### src/rtl/imem_port_arbiter.sv
// Shares one 1-cycle-latency memory port between instruction fetch and load/store.
// Optional starvation guard for fetch is enabled by defining IMEM_ARB_STARVE_GUARD_EN.
module imem_port_arbiter #(
   parameter int ADDR_W     = 32,
   parameter int STARVE_MAX = 4
) (
   input  logic              clk,
   input  logic              rst,
   input  logic              if_req_i,
   input  logic [ADDR_W-1:0] if_addr_i,
   output logic              if_gnt_o,
   output logic              if_rvalid_o,
   output logic [31:0]       if_rdata_o,
   input  logic              d_req_i,
   input  logic              d_we_i,
   input  logic [3:0]        d_be_i,
   input  logic [ADDR_W-1:0] d_addr_i,
   input  logic [31:0]       d_wdata_i,
   output logic              d_gnt_o,
   output logic              d_rvalid_o,
   output logic [31:0]       d_rdata_o,
   output logic              m_req_o,
   output logic              m_we_o,
   output logic [3:0]        m_be_o,
   output logic [ADDR_W-1:0] m_addr_o,
   output logic [31:0]       m_wdata_o,
   input  logic [31:0]       m_rdata_i
);

   typedef enum logic [1:0] {IDLE, RESP_IF, RESP_D} state_t;

   state_t state_q, state_d;
   logic   d_we_q, d_we_d;
   logic   force_if;

   if (STARVE_MAX < 1 || STARVE_MAX > 15) begin : g_bad_param
      $error("STARVE_MAX must be in 1..15");
   end

`ifdef IMEM_ARB_STARVE_GUARD_EN
   logic [3:0] starve_q, starve_d;

   assign force_if = if_req_i && (starve_q == 4'(STARVE_MAX));

   // Counts consecutive denied fetch cycles, saturating at the threshold.
   always_comb begin
      starve_d = '0;
      if (if_req_i && !if_gnt_o)
         starve_d = (starve_q == 4'(STARVE_MAX)) ? starve_q : starve_q + 4'd1;
   end

   always_ff @(posedge clk or posedge rst) begin
      if (rst) starve_q <= '0;
      else     starve_q <= starve_d;
   end
`else
   assign force_if = 1'b0;
`endif

   assign if_gnt_o = !rst && if_req_i && (!d_req_i || force_if);
   assign d_gnt_o  = !rst && d_req_i && !force_if;

   always_comb begin
      m_req_o   = 1'b0;
      m_we_o    = 1'b0;
      m_be_o    = '0;
      m_addr_o  = '0;
      m_wdata_o = '0;
      if (d_gnt_o) begin
         m_req_o   = 1'b1;
         m_we_o    = d_we_i;
         m_be_o    = d_be_i;
         m_addr_o  = d_addr_i;
         m_wdata_o = d_wdata_i;
      end else if (if_gnt_o) begin
         m_req_o   = 1'b1;
         m_be_o    = 4'hF;
         m_addr_o  = if_addr_i;
      end
   end

   // Response owner for the access issued this cycle.
   always_comb begin
      state_d = IDLE;
      d_we_d  = 1'b0;
      if (if_gnt_o) begin
         state_d = RESP_IF;
      end else if (d_gnt_o) begin
         state_d = RESP_D;
         d_we_d  = d_we_i;
      end
   end

   always_ff @(posedge clk or posedge rst) begin
      if (rst) begin
         state_q <= IDLE;
         d_we_q  <= 1'b0;
      end else begin
         state_q <= state_d;
         d_we_q  <= d_we_d;
      end
   end

   assign if_rvalid_o = (state_q == RESP_IF);
   assign d_rvalid_o  = (state_q == RESP_D);
   assign if_rdata_o  = if_rvalid_o ? m_rdata_i : 32'h0;
   assign d_rdata_o   = (d_rvalid_o && !d_we_q) ? m_rdata_i : 32'h0;

endmodule

### config.mk
export PLATFORM = ihp-sg13g2
export DESIGN_NAME = imem_port_arbiter
export DESIGN_NICKNAME = d
export VERILOG_FILES = /design/src/rtl/imem_port_arbiter.sv
export SDC_FILE = /design/constraint.sdc
export NUM_CORES = 1
export LEC_CHECK = 0
export BUFFER_PORTS_ARGS = -buffer_cell sg13g2_buf_4
export CAP_MARGIN = 20
export CORE_ASPECT_RATIO = 1.4
export CORE_MARGIN = 20
export CORE_UTILIZATION = 29
export CTS_CLUSTER_DIAMETER = 150
export CTS_CLUSTER_SIZE = 5
export DETAILED_ROUTE_END_ITERATION = 8
export GPL_ROUTABILITY_DRIVEN = 0
export PLACE_DENSITY = 0.79
export REMOVE_ABC_BUFFERS = 1
export SLEW_MARGIN = 25
export SYNTH_ARGS = -nofsm -noshare
export SYNTH_HDL_FRONTEND = slang
export SYNTH_SLANG_ARGS = --single-unit
### constraint.sdc
create_clock -name clk -period 0.8 [get_ports clk]
set_input_delay 0.12 -clock clk [delete_from_list [all_inputs] [get_ports clk]]
set_output_delay 0.12 -clock clk [all_outputs]
set_load 0.01 [all_outputs]
* Word-level counts from Yosys, hierarchy flattened
Cells that the tools add are included.
Storage, ports and cells: bits in registers 3, output and inout port bits 138, input port bits 137, word-level logic and storage cells 24
Operators by class: mux-type cells 13, reductions and logical operators 7, equal/unequal tests 2
Operator list (number):
- 2-to-1 mux 32 bit | 5
- 2-to-1 mux 4 bit | 2
- logical AND 1 bit | 4
- 2-to-1 mux 1 bit | 4
- 2-to-1 mux 2 bit | 2
- logical NOT 1 bit | 3
- == test 2 x 1 -> 1 bit (second input constant) | 1
- == test 2 bit (second input constant) | 1

* Logic depth before layout (Yosys ltp)
Gate-level depths: netlist of the first run.
word-level depth 5, mapped depth 5, depth with buffers taken out 2

* Worst setup path after synthesis of the first run
No wires, ideal clock.
path type reg2out, from register state_q[0], to output d_rdata_o[10], cell stages (with the launch flop) 5, slack 0.111 ns, arrival 0.569 ns, path buffers 2, required time 0.680 ns, cell sequence dfrbpq_1 > nand2b_1 > buf_2 > buf_2 > nor3_1
Between the ends: longest elaborated chain between the ends 3
RTL lines:
- from (decl) | RTL line 32 | state_t state_q, state_d;
- from (signal assigned) | RTL line 99 | state_q <= state_d;
- == test 2 bit | RTL line 105 | assign d_rvalid_o = (state_q == RESP_D);
- logical AND 1 bit | RTL line 107 | assign d_rdata_o = (d_rvalid_o && !d_we_q) ? m_rdata_i : 32'h0;
- 2-to-1 mux 32 bit | RTL line 107
- to (decl) | RTL line 21 | output logic [31:0] d_rdata_o,
No other way between the ends.

* Worst setup path after layout of the first run
from register state_q[0], to output d_rdata_o[5]
Same word-level chain as after synthesis.

==> metrics.sh, run 1 <==
STATUS='finished, violations left'
VIOLATIONS='negative setup slack'
DRT-PASS1-ITER-COUNT=4
MIN_PERIOD_OVER_PERIOD=1.34
STATIC-LEAKAGE-POWER_nW=197
CELLPOWERDENSITY_nW_PER_UM2=238
FIN_CRIT_PS=1070
CTS_HOLD_BUF=0
HOLDPATHSTAGES=2
WORST_SLEW_MARGIN_REL=0.938
MAXCLOCKFREQUENCY_MHz=932
TIMING.SETUP.CRITICAL_PATH_CLASS='reg -> out'
TOTAL_POWER_mW=2.05
CTS-ROOT-TO-SINK-BUFFERS=2
HOLD_VIO_CNT_FINAL=0
DIE_W_MICRONS=121
MULTIINPUTGATEAREA_SQ_UM=2270
FIN_SETUP_TNS_PS=-15550
CLK_TRANSITION_REPORTED_PATHS_PS=30
TIMING.CRITICAL_PATH.FANOUT_MAX=4
VDD.IR_DROP.WORST_uV=6840
HOLD-WORST-SLACK_PS=164
SYNTHDOMINANTAREACELLTYPE='and2_1'
POSTROUTEWIRELENGTH_MICRONS=24100
PLACEMENT.IO_BUFFERS=274
ANTENNA_LEFT=0
DIE_BOUNDARY_HEIGHT_MICRONS=153
REGAREA_SQ_UM=149
ROUTE.VIAS.TOTAL=3567
MIN_PATH_TYPE='in -> reg'
IO_PINS=275
VIA_PER_INST=6.03
NUM_TAP_CELLS=0
DRT-WIRELENGTH-PER-CELL_MICRONS=40.7
GRT_ANTENNA_BEFORE_REPAIR=0
MOSTFREQUENTLAYOUTCELLS='buf_4, buf_8, and2_1'
WORST_SETUP_PATH_END_KIND='primary output'
FANOUT_VIOLATIONS=0
DIODES=0
CRIT_PATH_LAUNCH_TYPE='register'
SYNTH.TOP_CELLS.BY_AREA='and2_1, nand3b_1, a21oi_1'
INITIAL_UTILIZATION=0.301
LAYOUT.NETS=730
LEADING_CELL_TYPE_IN_THE_LAYOUT_FILL_AND_TAPS_EXCLUDED='buf_4'
TIGHTEST_SLEW_PS=155
DESIGN.CORE.AREA_SQ_UM=8840
GRT_SETUP_UNREPAIRED='yes'
GR-USAGE-ALL-LAYERS=0.139
SHARE_OF_THE_SYNTHESIZED_AREA_IN_THE_TOP_CELL_TYPE=0.222
MAXCAP_VIOL_COUNT=0
GRT.OVERFLOW.TOTAL=0
PLACEMENT_CELL_AREA_SQ_UM=6750
FIRST_GLOBAL_VIAS=3045
FULL_DIE_AREA_SQ_UM=18500
SETUP-VIOLATIONS-FINAL=123
DRT_DRC_VIOLATIONS_LEFT=0
SYNTH_SEQUENTIAL_AREA_RATIO=0.0553
DP.FINAL_HPWL_MICRONS=15000
SYNTH.DISTINCT_CELLS=15
CRITPATHARRIVALTIME_PS=950
DRT-INITIAL-DRC-COUNT=369
SYN2LAYOUT_AREA_GROWTH_PCT=224
POST_ROUTE_CELLS_DRIVE_ABOVE_1_SHARE=0.662
TRITONCTS_BUFFERS=3
FIN_AREA_SQ_UM=8600
SYN_AREA_PER_CELL_SQ_UM=9.60
YS_SEQ_ELEMENTS=3
CLOCK-SINKS=3
HTREEDEPTH=1
ROW_COUNT=29
GRT_FIRST_PASS_WIRELENGTH_MICRONS=26800
FINAL.SETUP.WORST_SLACK_PS=-273
MAPPEDNETLISTAREA_SQ_UM=2660
LAYOUT.FILLER_CELLS=89
CTS_TREE='done'
YOSYSWARNINGCOUNT=1
DATA_REQUIRED_TIME_OF_THE_WORST_PATH_PS=680
POSTSYNTHCELLCOUNT=277
TIMING.FINAL.MAX_SLEW_VIOLATIONS=0
LARGEST_NET_DEGREE_AT_THE_START_OF_GLOBAL_ROUTING=9
CTS.ROOT.BUFFER_CELL='buf_4'
-- cell usage after synthesis (all sizes together) --
library cell,count
nand3b,32
nand2b,2
nor3,32
buf,32
dfrbpq,3
and2,65
nor2b,2
inv,34
nand2,36
a21oi,36
nor2,3
-- report_power, final --
part           internal, mW  switching, mW
Combinational          1.01          0.612
Clock                 0.140         0.0714
Sequential            0.210        0.00563
Total                  1.36          0.689
-- sequential cells by signal, summed over array words and instances, names as in the netlist --
name / count
state_q: 2
d_we_q: 1
-- worst max-delay path, stage by stage, from the launching register on --
cell,delay [ps]
dfrbpq_1,180
nand2b_2,150
buf_8,110
buf_2,110
nor3_2,110
buf_4,140
-- metal layers --
layer   global-route usage  routed length [microns]
Metal2               0.329                    11100
Metal5                   0                       38
Metal4             0.00802                     2050
Metal3               0.229                    10900
-- layout make-up --
| cell class | instances | area share |
|---|---|---|
| sequential | 3 | 0.0173 |
| inverter | 34 | 0.0215 |
| multi-input combinational | 208 | 0.264 |
| clock inverter | 1 | 0.000633 |
| clock buffer | 3 | 0.00506 |
| timing repair buffer | 343 | 0.692 |
-- kinds of logic (layout without fill, tap and decap cells) --
logic type             count (synthesis)  count (layout)  synth area share
AO/OA/AOI/OAI                         36              36             0.123
buffers and inverters                 66             381             0.216
flip-flops                             3               3            0.0553
AND/OR/NAND/NOR                      172             172             0.605
-- path summary, 6_finish.rpt --
check / slack (ps) / endpoint / from
max: -270 / d_rdata_o[5] / state_q[0]$_DFF_PP0_
min: 160 / d_we_q$_DFF_PP0_ / d_we_i
max in group asynchronous: 280 / state_q[1]$_DFF_PP0_ / rst
min in group asynchronous: 500 / d_we_q$_DFF_PP0_ / rst
-- stage by stage --
step | instances | worst slack [ps] | util
final | 592 | -273 | 0.973
after global routing | 592 | -322 | 0.973
after floorplan | 245 | -325 | -
after CTS | 584 | -163 | 0.877
after global placement | 571 | -106 | 0.763
after detailed placement | 571 | -119 | 0.763
-- what timing repair did --
item / 4_1_cts / 5_1_grt
setup endpoints to repair: 130 / 137
setup buffers: 10 / 12
gates resized for setup: 112 / 103
pin swaps: 55 / 32
(Power assumes the default switching activity.)
==> inputs of run 2 (changes only) <==
--- a/config.mk
+++ b/config.mk
@@ -20,3 +20,4 @@
 export SYNTH_ARGS = -nofsm -noshare
 export SYNTH_HDL_FRONTEND = slang
 export SYNTH_SLANG_ARGS = --single-unit
+export TNS_END_PERCENT = 10
==> run 2 against run 1 <==
- the flow still finishes with violations (negative setup slack)
- sequential power about the same
- sequential cell count unchanged
- cell count decreased by 2.4%
- worst hold slack got worse by 35 ps
- routed wire length decreased by 26%
- critical path depth unchanged
- clock power decreased by 9%
- sequential share of layout area increased by 0.25 points
- global-route usage decreased by 1.7 points
- worst setup slack improved by 65 ps
- critical path type unchanged
==> metrics.sh, run 2 (synthesis results as in run 1) <==
STATUS='finished, violations left'
VIOLATIONS='negative setup slack'
TOTAL_POWER_mW=1.71
TIGHTEST_SLEW_PS=173
NUM_TAP_CELLS=0
VIA_PER_INST=4.85
TIMING.FINAL.MAX_SLEW_VIOLATIONS=0
CTS_TREE='done'
DP.FINAL_HPWL_MICRONS=15000
TIMING.HOLD.WORST.START='d_we_i'
ROUTE.VIAS.TOTAL=2801
DATA_REQUIRED_TIME_OF_THE_WORST_PATH_PS=680
DIE_BOUNDARY_HEIGHT_MICRONS=153
CTS-ROOT-TO-SINK-BUFFERS=2
DRT-INITIAL-DRC-COUNT=103
CELLPOWERDENSITY_nW_PER_UM2=228
POWER_SHARE_OF_THE_CLOCK_GROUP=0.113
GR-USAGE-ALL-LAYERS=0.122
DESIGN.CORE.AREA_SQ_UM=8840
VDD.IR_DROP.WORST_uV=4990
LAYOUT.NETS=716
COMB_POWER_SHARE=0.761
FIRST_GLOBAL_VIAS=2803
WORSTPATHCELLLIST='nand2b_2 -> buf_8 -> buf_2 -> nor3_2 -> buf_4'
LARGEST_REGISTER_FFS=2
MAXCAP_VIOL_COUNT=0
INTERNAL-POWER_mW=1.17
ROW_COUNT=29
CTS.ROOT.BUFFER_CELL='buf_4'
DRT_DRC_VIOLATIONS_LEFT=0
PLACEMENT.IO_BUFFERS=274
STATIC-LEAKAGE-POWER_nW=189
CRITICAL_PATH.TOP_DELAY_FAMILY='buffers and inverters'
DRT-PASS1-ITER-COUNT=4
FIN_CRIT_PS=1010
MAX_FLOP_REGISTER='state_q'
GRT_ANTENNA_BEFORE_REPAIR=0
INITIAL_UTILIZATION=0.301
SLOWEST_STAGE_DELAY_CP_PS=170
FINAL.SETUP.WORST_SLACK_PS=-208
DRT-WIRELENGTH-PER-CELL_MICRONS=30.7
PLACEMENT_CELL_AREA_SQ_UM=6750
ANTENNA_LEFT=0
PRECTSSETUPSLACK_PS=-119
CRITICAL_PATH.STARTPOINT='state_q[0]$_DFF_PP0_'
GRT.OVERFLOW.TOTAL=0
TIMING.CRITICAL_PATH.FANOUT_MAX=4
MOSTFREQUENTLAYOUTCELLS='buf_4, and2_1, inv_1, nand2_1, nand3b_1'
SEQUENTIALPOWERSHARE=0.126
POWER_SWITCHING_SHARE=0.315
SYN2LAYOUT_AREA_GROWTH_PCT=182
IO_PINS=275
CLK_TRANSITION_REPORTED_PATHS_PS=30
HTREEDEPTH=1
CTS_HOLD_BUF=0
POSTROUTEWIRELENGTH_MICRONS=17800
WORST_SETUP_PATH_END_KIND='primary output'
CP.BUFFERS_INVERTERS=3
MAXCLOCKFREQUENCY_MHz=992
CP_SLOWEST_CELL='dfrbpq_1'
WORST_SLEW_MARGIN_REL=0.931
MIN_PATH_TYPE='in -> reg'
CLOCK-SINKS=3
FIN_AREA_SQ_UM=7500
DIE_W_MICRONS=121
TRITONCTS_BUFFERS=3
GRT_SETUP_UNREPAIRED='yes'
FULL_DIE_AREA_SQ_UM=18500
CRIT_PATH_END='d_rdata_o[27]'
MIN_PERIOD_OVER_PERIOD=1.26
POST_ROUTE_CELLS_DRIVE_ABOVE_1_SHARE=0.635
FANOUT_VIOLATIONS=0
LEADING_CELL_TYPE_IN_THE_LAYOUT_FILL_AND_TAPS_EXCLUDED='buf_4'
P_SW_uW=537
SETUP-VIOLATIONS-FINAL=94
DIODES=0
HOLD-WORST-SLACK_PS=130
BIGGESTREGSBYFLOPS='state_q (2), d_we_q (1)'
GRT_FIRST_PASS_WIRELENGTH_MICRONS=23600
HOLD_VIO_CNT_FINAL=0
LARGEST_NET_DEGREE_AT_THE_START_OF_GLOBAL_ROUTING=9
TIMING.SETUP.CRITICAL_PATH_CLASS='reg -> out'
CRIT_PATH_LAUNCH_TYPE='register'
CRITPATHARRIVALTIME_PS=890
FIN_SETUP_TNS_PS=-9910
TIMING.CRITICAL_PATH.DEPTH=5
==> run 2: changes by cell type in the layout (fill, tap and decap cells not counted), moves of 4 or more <==
cell,change
and2_1,+10
and2_2,-10
buf_1,-4
buf_16,-10
buf_2,+5
buf_4,+55
buf_8,-60
==> run 2: how the worst min path moves through the flow <==
stage	endpoint	slack (ps)	depth (start not counted)
floorplan	state_q[0]$_DFF_PP0_	210	1
CTS	d_we_q$_DFF_PP0_	130	2
global route	d_we_q$_DFF_PP0_	130	2
finish	d_we_q$_DFF_PP0_	130	2
global placement	d_we_q$_DFF_PP0_	280	2
detailed placement	d_we_q$_DFF_PP0_	290	2
==> run 2: layout make-up <==
type | instances | area (sq um)
Fill cell | 354 | 1340
Timing Repair Buffer | 329 | 4900
Multi-Input combinational cell | 208 | 2220
Clock buffer | 3 | 43.5
Sequential cell | 3 | 149
Clock inverter | 1 | 5.44
Inverter | 34 | 185
==> run 2: through the flow <==
| step | utilization | std cells |
|---|---|---|
| finish | 0.849 | 578 |
| global route | 0.849 | 578 |
| CTS | 0.816 | 577 |
| detailed placement | 0.763 | 571 |
| global placement | 0.763 | 571 |
| floorplan | - | 245 |
==> run 2: per-layer routing <==
| layer | routed length, microns | share of wire | vias up | global-route usage |
|---|---|---|---|---|
| Metal1 | - | - | 1485 | - |
| Metal2 | 8440 | 0.48 | 1268 | 0.277 |
| Metal3 | 9070 | 0.51 | 48 | 0.213 |
| Metal4 | 254 | 0.014 | 0 | 0.00201 |
| Metal5 | 0 | 0 | - | 0 |
==> run 2: repair_timing <==
| item | CTS | global route |
|---|---|---|
| endpoints found under the setup margin | 130 | 135 |
| pin swaps | 18 | 25 |
| setup buffers | 3 | 2 |
| gates cloned | 0 | 0 |
| gates resized for setup | 60 | 47 |
==> run 2: power groups by stage <==
stage          registers, mW  clock network [mW]  logic (mW)
2_1_floorplan          0.219                   0       0.264
3_3_place_gp           0.215                   0        1.12
3_5_place_dp           0.215                   0        1.14
4_1_cts                0.214               0.197        1.21
5_1_grt                0.216               0.204        1.37
6_report               0.216               0.193        1.30
==> inputs of run 3 (changes only) <==
--- a/config.mk
+++ b/config.mk
@@ -7,17 +7,19 @@
 export LEC_CHECK = 0
 export BUFFER_PORTS_ARGS = -buffer_cell sg13g2_buf_4
 export CAP_MARGIN = 20
+export CELL_PAD_IN_SITES_DETAIL_PLACEMENT = 1
+export CELL_PAD_IN_SITES_GLOBAL_PLACEMENT = 1
 export CORE_ASPECT_RATIO = 1.4
 export CORE_MARGIN = 20
-export CORE_UTILIZATION = 29
+export CORE_UTILIZATION = 16
 export CTS_CLUSTER_DIAMETER = 150
 export CTS_CLUSTER_SIZE = 5
 export DETAILED_ROUTE_END_ITERATION = 8
 export GPL_ROUTABILITY_DRIVEN = 0
-export PLACE_DENSITY = 0.79
+export PLACE_DENSITY = 0.76
 export REMOVE_ABC_BUFFERS = 1
 export SLEW_MARGIN = 25
 export SYNTH_ARGS = -nofsm -noshare
 export SYNTH_HDL_FRONTEND = slang
 export SYNTH_SLANG_ARGS = --single-unit
-export TNS_END_PERCENT = 10
+export TNS_END_PERCENT = 20
==> run 3 against run 2 <==
- the flow still finishes with violations (negative setup slack)
- fmax grew 6.9%
- core utilization shrank 35 points
- clock power grew 78%
- routed wire length grew 9.4%
- critical endpoint is now if_rdata_o[5]
==> metrics.sh, run 3 (synthesis results as in run 1) <==
STATUS='finished, violations left'
VIOLATIONS='negative setup slack'
DATA_REQUIRED_TIME_OF_THE_WORST_PATH_PS=680
STATIC-LEAKAGE-POWER_nW=551
GRT_SETUP_UNREPAIRED='yes'
CLK_TRANSITION_REPORTED_PATHS_PS=20
LEADING_CELL_TYPE_IN_THE_LAYOUT_FILL_AND_TAPS_EXCLUDED='buf_4'
CRITPATHARRIVALTIME_PS=820
VIA_PER_INST=4.77
CTS_TREE='done'
WORST_SLEW_MARGIN_REL=0.936
POST_ROUTE_CELLS_DRIVE_ABOVE_1_SHARE=0.632
TIGHTEST_SLEW_PS=160
ANTENNA_LEFT=0
WORST_SETUP_PATH_END_KIND='primary output'
MIN_PERIOD_OVER_PERIOD=1.18
DIODES=0
TRITONCTS_BUFFERS=3
FULL_DIE_AREA_SQ_UM=28700
WORSTPATHCELLLIST='nor2b_2 -> buf_8 -> buf_8 -> and2_1 -> buf_4'
GR-USAGE-ALL-LAYERS=0.0877
WORST_PATH_MOST_REPEATED_CELL='buf_8'
DRT-INITIAL-DRC-COUNT=84
SLOWEST_STAGE_DELAY_CP_PS=170
METAL4WIRELENGTH_MICRONS=186
REGAREA_SQ_UM=151
ROW_COUNT=39
DRT-WIRELENGTH-PER-CELL_MICRONS=33.5
LAYOUT.NETS=719
MAXCAP_VIOL_COUNT=0
DP.FINAL_HPWL_MICRONS=17300
PLACEMENT.IO_BUFFERS=274
LARGEST_REGISTER_FFS=2
CRIT_PATH_LAUNCH_TYPE='register'
DRT_DRC_VIOLATIONS_LEFT=0
FIRST_GLOBAL_VIAS=2997
DIE_BOUNDARY_HEIGHT_MICRONS=193
CTS.ROOT.BUFFER_CELL='buf_8'
BIGGESTREGSBYFLOPS='state_q (2), d_we_q (1)'
HOLD-WORST-SLACK_PS=227
PLACEMENT_CELL_AREA_SQ_UM=6940
POSTROUTEWIRELENGTH_MICRONS=19400
ROUTE.LAYER.METAL2.WL_MICRONS=10100
LAYOUT.FILLER_CELLS=1164
ROUTE.METAL3.WL_MICRONS=9160
GRT_ANTENNA_BEFORE_REPAIR=0
TIMING.SETUP.CRITICAL_PATH_CLASS='reg -> out'
MAX_FLOP_REGISTER='state_q'
TIMING.CRITICAL_PATH.FANOUT_MAX=5
DRT-PASS1-ITER-COUNT=4
GRT_FIRST_PASS_WIRELENGTH_MICRONS=26700
CP_SLOWEST_CELL='dfrbpq_1'
LARGEST_NET_DEGREE_AT_THE_START_OF_GLOBAL_ROUTING=9
GRT.OVERFLOW.TOTAL=0
MAXCLOCKFREQUENCY_MHz=1060
FIN_AREA_SQ_UM=7960
MIN_PATH_TYPE='in -> reg'
DIE_W_MICRONS=149
CELLPOWERDENSITY_nW_PER_UM2=246
CLOCK-SINKS=3
DESIGN.CORE.AREA_SQ_UM=16000
VDD.IR_DROP.WORST_uV=2620
FANOUT_VIOLATIONS=0
MOSTFREQUENTLAYOUTCELLS='buf_4, and2_1, buf_8'
INITIAL_UTILIZATION=0.166
HOLD_VIO_CNT_FINAL=0
HTREEDEPTH=1
SETUP-VIOLATIONS-FINAL=72
NUM_TAP_CELLS=0
CTS-ROOT-TO-SINK-BUFFERS=2
MULTIINPUTGATEAREA_SQ_UM=2180
CTS_HOLD_BUF=0
ROUTE.VIAS.TOTAL=2773
TIMING.FINAL.MAX_SLEW_VIOLATIONS=0
FINAL.SETUP.WORST_SLACK_PS=-142
IO_PINS=275
FIN_CRIT_PS=942
TOTAL_POWER_mW=1.96
SYN2LAYOUT_AREA_GROWTH_PCT=199
-- run 3: cell types whose count changed in the layout (fill, tap and decap cells not counted), moves of 2 or more --
cell,previous run,this run
buf_8,27,63
and2_2,0,2
buf_4,272,248
a21oi_2,9,3
buf_2,21,12
and2_1,65,63
buf_1,10,8
buf_16,2,4
a21oi_1,27,33
-- run 3: repair_timing --
action / in CTS / in global routing
endpoints found under the setup margin: 115 / 122
pin swaps: 31 / 18
resized for setup: 87 / 32
setup buffers: 2 / 0
gates cloned: 0 / 0
-- run 3: worst max-delay path: cells and delay by family (launching register included) --
| kind | cells | cell delay (ps) |
|---|---|---|
| buf+inv | 3 | 290 |
| flops | 1 | 170 |
| simple gates | 2 | 250 |
-- run 3: area by class of cell --
cell class / count / share of cell area
clock buffer: 3 / 0.00889
clock inverter: 1 / 0.000684
inverter: 34 / 0.0233
multi-input combinational: 208 / 0.274
sequential: 3 / 0.0189
timing repair buffer: 332 / 0.674
-- run 3: report_power, final --
part	switching, mW	internal (mW)
Combinational	0.498	0.898
Clock	0.0662	0.278
Sequential	0.00460	0.212
Total	0.568	1.39
-- run 3: path summary, 6_finish.rpt --
path                                      start                   end  slack (ps)  depth (start not counted)
hold / removal                           d_we_i      d_we_q$_DFF_PP0_         230                          3
max in group asynchronous                   rst      d_we_q$_DFF_PP0_         280                          4
setup / recovery           state_q[0]$_DFF_PP0_         if_rdata_o[5]        -140                          5
min in group asynchronous                   rst  state_q[1]$_DFF_PP0_         500                          4
-- run 3: stage by stage --
step           utilization  worst slack (ps)  TNS [ps]  cells
2_1_floorplan            -              -325    -16320    245
3_3_place_gp         0.434             -76.6     -2140    574
3_5_place_dp         0.434              -172     -4480    575
4_1_cts              0.484              -125     -7380    581
5_1_grt              0.498              -168    -10530    581
6_report             0.498              -142     -6820    581
-- run 3: metal layers --
layer   vias up  share of wire  GRT usage
Metal5        -        0.00036          0
Metal4        2         0.0096   0.000970
Metal3       20           0.47      0.143
Metal2     1264           0.52      0.215
Metal1     1487              -          -
